<file path="src/rtl/control_unit_pkg.sv">
// Shared encodings for the instruction decoder: opcodes, function codes,
// ALU operations, next-PC selects and the packed control bundle.
package control_unit_pkg;

    localparam logic [5:0] OP_RTYPE = 6'b000000;
    localparam logic [5:0] OP_SHIFT = 6'b000010;
    localparam logic [5:0] OP_ADDI  = 6'b000101;
    localparam logic [5:0] OP_ANDI  = 6'b001001;
    localparam logic [5:0] OP_ORI   = 6'b001010;
    localparam logic [5:0] OP_XORI  = 6'b001100;
    localparam logic [5:0] OP_LW    = 6'b001101;
    localparam logic [5:0] OP_SW    = 6'b001110;
    localparam logic [5:0] OP_BEQ   = 6'b001111;
    localparam logic [5:0] OP_BNE   = 6'b010000;
    localparam logic [5:0] OP_J     = 6'b010010;

    localparam logic [5:0] FUNC_ADD = 6'b000001;
    localparam logic [5:0] FUNC_SUB = 6'b000010;
    localparam logic [5:0] FUNC_AND = 6'b000011;
    localparam logic [5:0] FUNC_OR  = 6'b000100;
    localparam logic [5:0] FUNC_XOR = 6'b000101;

    localparam logic [5:0] FUNC_SLL = 6'b000001;
    localparam logic [5:0] FUNC_SRL = 6'b000010;
    localparam logic [5:0] FUNC_SRA = 6'b000011;

    localparam logic [2:0] ALUC_ADD = 3'b000;
    localparam logic [2:0] ALUC_SUB = 3'b001;
    localparam logic [2:0] ALUC_AND = 3'b010;
    localparam logic [2:0] ALUC_OR  = 3'b011;
    localparam logic [2:0] ALUC_XOR = 3'b100;
    localparam logic [2:0] ALUC_SLL = 3'b101;
    localparam logic [2:0] ALUC_SRL = 3'b110;
    localparam logic [2:0] ALUC_SRA = 3'b111;

    localparam logic [1:0] PCSRC_PC4    = 2'b00;
    localparam logic [1:0] PCSRC_BRANCH = 2'b01;
    localparam logic [1:0] PCSRC_RSVD   = 2'b10;
    localparam logic [1:0] PCSRC_JUMP   = 2'b11;

    typedef struct packed {
        logic       wreg;
        logic       m2reg;
        logic       wmem;
        logic [2:0] aluc;
        logic       regrt;
        logic       aluimm;
        logic       sext;
        logic [1:0] pcsource;
        logic       shift;
    } ctrl_t;

endpackage

</file>
<file path="src/rtl/control_decode.sv">
// Combinational instruction decode: op/func/rsrtequ to the control bundle.
// Anything not recognised falls through to the all-zero NOP bundle.
module control_decode
    import control_unit_pkg::*;
(
    input  logic [5:0] op,
    input  logic [5:0] func,
    input  logic       rsrtequ,
    output ctrl_t      ctrl
);

    always_comb begin
        ctrl = '0;
        case (op)
            OP_RTYPE: begin
                ctrl.wreg = 1'b1;
                case (func)
                    FUNC_ADD: ctrl.aluc = ALUC_ADD;
                    FUNC_SUB: ctrl.aluc = ALUC_SUB;
                    FUNC_AND: ctrl.aluc = ALUC_AND;
                    FUNC_OR:  ctrl.aluc = ALUC_OR;
                    FUNC_XOR: ctrl.aluc = ALUC_XOR;
                    default:  ctrl = '0;
                endcase
            end
            OP_SHIFT: begin
                ctrl.wreg  = 1'b1;
                ctrl.shift = 1'b1;
                case (func)
                    FUNC_SLL: ctrl.aluc = ALUC_SLL;
                    FUNC_SRL: ctrl.aluc = ALUC_SRL;
                    FUNC_SRA: ctrl.aluc = ALUC_SRA;
                    default:  ctrl = '0;
                endcase
            end
            OP_ADDI: begin
                ctrl.wreg   = 1'b1;
                ctrl.regrt  = 1'b1;
                ctrl.aluimm = 1'b1;
                ctrl.sext   = 1'b1;
                ctrl.aluc   = ALUC_ADD;
            end
            OP_ANDI, OP_ORI, OP_XORI: begin
                ctrl.wreg   = 1'b1;
                ctrl.regrt  = 1'b1;
                ctrl.aluimm = 1'b1;
                ctrl.aluc   = (op == OP_ANDI) ? ALUC_AND :
                              (op == OP_ORI)  ? ALUC_OR  : ALUC_XOR;
            end
            OP_LW: begin
                ctrl.wreg   = 1'b1;
                ctrl.m2reg  = 1'b1;
                ctrl.regrt  = 1'b1;
                ctrl.aluimm = 1'b1;
                ctrl.sext   = 1'b1;
                ctrl.aluc   = ALUC_ADD;
            end
            OP_SW: begin
                ctrl.wmem   = 1'b1;
                ctrl.aluimm = 1'b1;
                ctrl.sext   = 1'b1;
                ctrl.aluc   = ALUC_ADD;
            end
            // Branch compare result only steers the next-PC select.
            OP_BEQ: begin
                ctrl.sext     = 1'b1;
                ctrl.aluc     = ALUC_SUB;
                ctrl.pcsource = rsrtequ ? PCSRC_BRANCH : PCSRC_PC4;
            end
            OP_BNE: begin
                ctrl.sext     = 1'b1;
                ctrl.aluc     = ALUC_SUB;
                ctrl.pcsource = rsrtequ ? PCSRC_PC4 : PCSRC_BRANCH;
            end
            OP_J: begin
                ctrl.pcsource = PCSRC_JUMP;
            end
            default: ctrl = '0;
        endcase
    end

endmodule

</file>
<file path="src/rtl/control_unit.sv">
// Decode-to-execute control register: decodes op/func/rsrtequ each cycle
// and presents the control bundle one clock later.
module control_unit
    import control_unit_pkg::*;
(
    input  logic       clk,
    input  logic       rst,
    input  logic       rsrtequ,
    input  logic [5:0] op,
    input  logic [5:0] func,
    output logic       wreg,
    output logic       m2reg,
    output logic       wmem,
    output logic [2:0] aluc,
    output logic       regrt,
    output logic       aluimm,
    output logic       sext,
    output logic [1:0] pcsource,
    output logic       shift
);

    ctrl_t ctrl_p0;
    ctrl_t ctrl_p1;

    control_decode u_decode (
        .op      (op),
        .func    (func),
        .rsrtequ (rsrtequ),
        .ctrl    (ctrl_p0)
    );

    // Stage p0 -> p1: decode result captured; reset clears the whole bundle.
    always_ff @(posedge clk or posedge rst) begin
        if (rst) begin
            ctrl_p1 <= '0;
        end else begin
            ctrl_p1 <= ctrl_p0;
        end
    end

    assign wreg     = ctrl_p1.wreg;
    assign m2reg    = ctrl_p1.m2reg;
    assign wmem     = ctrl_p1.wmem;
    assign aluc     = ctrl_p1.aluc;
    assign regrt    = ctrl_p1.regrt;
    assign aluimm   = ctrl_p1.aluimm;
    assign sext     = ctrl_p1.sext;
    assign pcsource = ctrl_p1.pcsource;
    assign shift    = ctrl_p1.shift;

endmodule

</file>
<file path="config.mk">
export PLATFORM = asap7
export DESIGN_NAME = control_unit
export DESIGN_NICKNAME = d
export VERILOG_FILES = /design/src/rtl/control_unit_pkg.sv /design/src/rtl/control_decode.sv /design/src/rtl/control_unit.sv
export SDC_FILE = /design/constraint.sdc
export NUM_CORES = 1
export LEC_CHECK = 0
export ABC_AREA = 0
export ABC_CLOCK_PERIOD_IN_PS = 860
export BUFFER_PORTS_ARGS = -buffer_cell BUFx2_ASAP7_75t_R
export CORE_UTILIZATION = 40
export CORNER = WC
export CTS_CLUSTER_DIAMETER = 8
export CTS_CLUSTER_SIZE = 24
export DETAILED_ROUTE_END_ITERATION = 12
export PLACE_DENSITY = 0.66
export RECOVER_POWER = 25
export SETUP_SLACK_MARGIN = 5.0
export SLEW_MARGIN = 20
export SYNTH_ARGS = -nofsm -noshare
export SYNTH_HDL_FRONTEND = slang
export SYNTH_SLANG_ARGS = --single-unit
</file>
<file path="constraint.sdc">
# times in ps, capacitances in fF
create_clock -name clk -period 860 [get_ports clk]
set_input_delay 258 -clock clk [delete_from_list [all_inputs] [get_ports clk]]
set_output_delay 258 -clock clk [all_outputs]
set_load 5 [all_outputs]
</file>
==> results.py <==
metrics = {
    "power": {
        "power_density_mw_per_mm2": 1670,
        "seqPwrFrac_pct": 34.1,
        "combPwrFrac_pct": 24.7,
        "ir_drop_uv": 717,
        "swShare_pct": 31.3,
        "p_leak_nw": 141,
        "intPower_uw": 16.1,
        "p_sw_uw": 7.41,
        "clkPwrFrac_pct": 41.2,
    },
    "global_route": {
        "grt_pass1_wl_um": 292,
        "grt_max_degree": 13,
        "busiest_layer": "M3",
        "grt_overflow": 0,
        "globalRoutem3Util_pct": 8.18,
        "track_usage_pct": 4.40,
        "grt_use_m2_pct": 7.90,
        "gr-usage-m4_pct": 2.70,
        "grt_pass1_vias": 761,
    },
    "clock_network": {
        "cts_tree": "done",
        "numCtsBuffers": 3,
        "cts.path.max_buffers": 2,
        "clock_sinks": 12,
        "clkTransAtPathRegs_ps": 32,
        "cts.repair.resized": 0,
        "post-cts-setup-buffers": 0,
        "postCtsHoldBufs": 0,
        "ctsRootBufferMaster": "BUFx2",
        "cts-htree-levels": 1,
    },
    "worst_setup_path": {
        "path_max_fanout": 8,
        "critPathCaptureType": "register",
        "critPathLaunchType": "primary input",
        "required_ps": 889,
        "path_cells": "BUFx2, OR4x2, OR5x2, OA211x2, INVx2",
        "cp_slowest_cell": "OR5x2",
        "critical_path_class": "in2reg",
        "crit_arrival_ps": 545,
        "worst_path_dominant_cell_family": "simple AND/OR/NAND/NOR gates",
        "endpoint": "aluc[1]$_DFF_PP0_",
        "critical-path-max-stage-delay_ps": 94,
        "worst-path-buf-inv": 2,
        "cp-startpoint": "op[3]",
        "path_depth": 5,
    },
    "sta": {
        "min_period_ps": 516,
        "rsz0062_at_grt": "no",
        "fmax_mhz": 1940,
        "finalCritPeriodShare_pct": 60.0,
        "setup_tns_ps": 0,
        "setup_violations": 0,
        "max_slew_margin_pct": 54.9,
        "tightest_slew_ps": 144,
        "hold_viol": 0,
        "final_max_slew_viol_count": 0,
        "setup_slack_ps": 344,
    },
    "route": {
        "wire_per_inst_um": 1.08,
        "drc": 0,
        "final_antenna_net_count": 0,
        "first_pass_iters": 2,
        "vias": 760,
        "routed_wl_um": 171,
        "wl_m4_um": 26,
        "dr_wl_m3_um": 80,
        "vias_per_cell": 4.81,
        "m2_length_um": 54,
        "drt_iter0_drc": 6,
    },
    "yosys": {
        "syn_area_sq_um": 10.8,
        "yosys_register_bits": 12,
        "ys_warn_count": 1,
        "seq_area_frac_synth_pct": 42.0,
        "postSynthAreaPerCell_sq_um": 0.127,
        "syn_inst": 85,
        "synth_cell_types": 29,
    },
    "floorplanning": {
        "fp.dieH_um": 7.20,
        "die_area_sq_um": 51.9,
        "core.rowCount": 18,
        "start_util_pct": 43.5,
        "io_pins": 27,
        "core_region_area_sq_um": 24.9,
        "die_w_um": 7.20,
    },
    "place": {
        "dp_hpwl_um": 147,
        "place_ws_ps": 282,
        "place_congestion": 0.500,
        "io_buffers": 26,
    },
    "hold_path": {
        "min-delay-start": "op[5]",
        "hold_class": "in2reg",
    },
    "layout": {
        "antennaDiodeCount": 0,
        "drive_above_1_share_pct": 41.8,
        "nets": 138,
        "area_growth_pct": 31.0,
    },
    "job": {
        "max-cap-violations": 0,
    },
    "outcome": {
        "outcome": "completed",
    },
}
-- through the flow --
stage	cell area, sq um	util, %	total power [mW]	cells	hold slack (ps)
2_1_floorplan	11.3	-	0.0125	96	247
3_3_place_gp	13.8	55.3	0.0141	154	286
3_5_place_dp	13.8	55.3	0.0141	154	286
4_1_cts	14.2	56.9	0.0237	158	216
5_1_grt	14.2	56.9	0.0246	158	215
6_report	14.2	56.9	0.0236	158	218
-- power by group through the flow --
stage / Clock (mW) / Combinational (mW) / Sequential (mW)
6_report: 0.00973 / 0.00583 / 0.00806
5_1_grt: 0.0103 / 0.00617 / 0.00806
2_1_floorplan: 0 / 0.00419 / 0.00827
3_3_place_gp: 0 / 0.00582 / 0.00827
4_1_cts: 0.00983 / 0.00586 / 0.00806
3_5_place_dp: 0 / 0.00585 / 0.00828
-- Yosys cell counts --
cell type / number / area (sq um)
NOR2x1: 4 / 0.350
INVx1: 23 / 1.01
XNOR2x2: 1 / 0.160
AND2x2: 2 / 0.175
NAND2x1: 1 / 0.0875
AOI21x1: 3 / 0.350
NOR3x1: 1 / 0.160
OR3x1: 5 / 0.437
AO21x1: 1 / 0.0875
INVx2: 1 / 0.0583
TIEHIx1: 1 / 0.0437
OR2x2: 3 / 0.262
OR5x2: 3 / 0.394
DFFASRHQNx1: 12 / 4.55
OR4x2: 4 / 0.467
AO221x2: 1 / 0.160
BUFx2: 2 / 0.146
MAJx2: 1 / 0.131
OAI21x1: 1 / 0.117
AND4x1: 1 / 0.102
AND4x2: 1 / 0.117
OR4x1: 2 / 0.204
OA21x2: 2 / 0.204
OR5x1: 1 / 0.117
AND3x1: 4 / 0.350
XOR2x2: 1 / 0.160
BUFx8: 1 / 0.175
OA211x2: 1 / 0.117
BUFx6f: 1 / 0.146
-- cells in the final DEF, fill, tap and decap left out, types with 2 or more instances in the layout --
| cell | n |
|---|---|
| OR3x1 | 5 |
| INVx1 | 23 |
| OR2x2 | 3 |
| AND2x2 | 2 |
| TIEHIx1 | 12 |
| OR4x2 | 4 |
| OR5x2 | 3 |
| AOI21x1 | 3 |
| NOR2x1 | 4 |
| BUFx2 | 29 |
| OA21x2 | 2 |
| AND3x1 | 4 |
| DFFASRHQNx1 | 12 |
| OR4x1 | 2 |
-- cell families (layout without fill, tap and decap cells) --
family / Yosys count / count (layout) / share of synthesized area [%]
XOR/XNOR: 2 / 2 / 2.96
flip-flops: 12 / 12 / 42.0
adder cells (fa/ha/maj): 1 / 1 / 1.21
other: 1 / 12 / 0.404
AO/OA/AOI/OAI: 9 / 9 / 9.56
buffers and inverters: 28 / 54 / 14.1
AND/OR/NAND/NOR: 32 / 32 / 29.7
-- flip-flops by register name, summed over array words and instances, names as in the netlist --
signal and flops:
regrt 1, shift 1, pcsource 2, sext 1, m2reg 1, aluc 3, wmem 1, aluimm 1
wreg 1
-- cell type report --
type	instances	area, sq um
fillers	167	10.7
multi-input cells	44	4.71
flip-flops and latches	12	4.55
repair buffers	26	1.90
inverters	24	1.06
well taps	36	1.05
tie cells	12	0.525
clock buffers	4	0.394
-- layer usage --
metal  vias to the layer above  part of all wire (%)
M4                          12                    15
M7                           -                     0
M2                         374                    32
M1                         338                     -
M3                          36                    47
M6                           0                     0
M5                           0                   5.3
-- how the worst min path moves through the flow --
| stage | endpoint | cells past startpoint |
|---|---|---|
| 2_1_floorplan | sext$_DFF_PP0_ | 1 |
| 3_3_place_gp | sext$_DFF_PP0_ | 2 |
| 3_5_place_dp | sext$_DFF_PP0_ | 2 |
| 4_1_cts | sext$_DFF_PP0_ | 2 |
| 5_1_grt | sext$_DFF_PP0_ | 2 |
| 6_report | sext$_DFF_PP0_ | 2 |
Note: power is estimated with default switching activity, not from simulation.
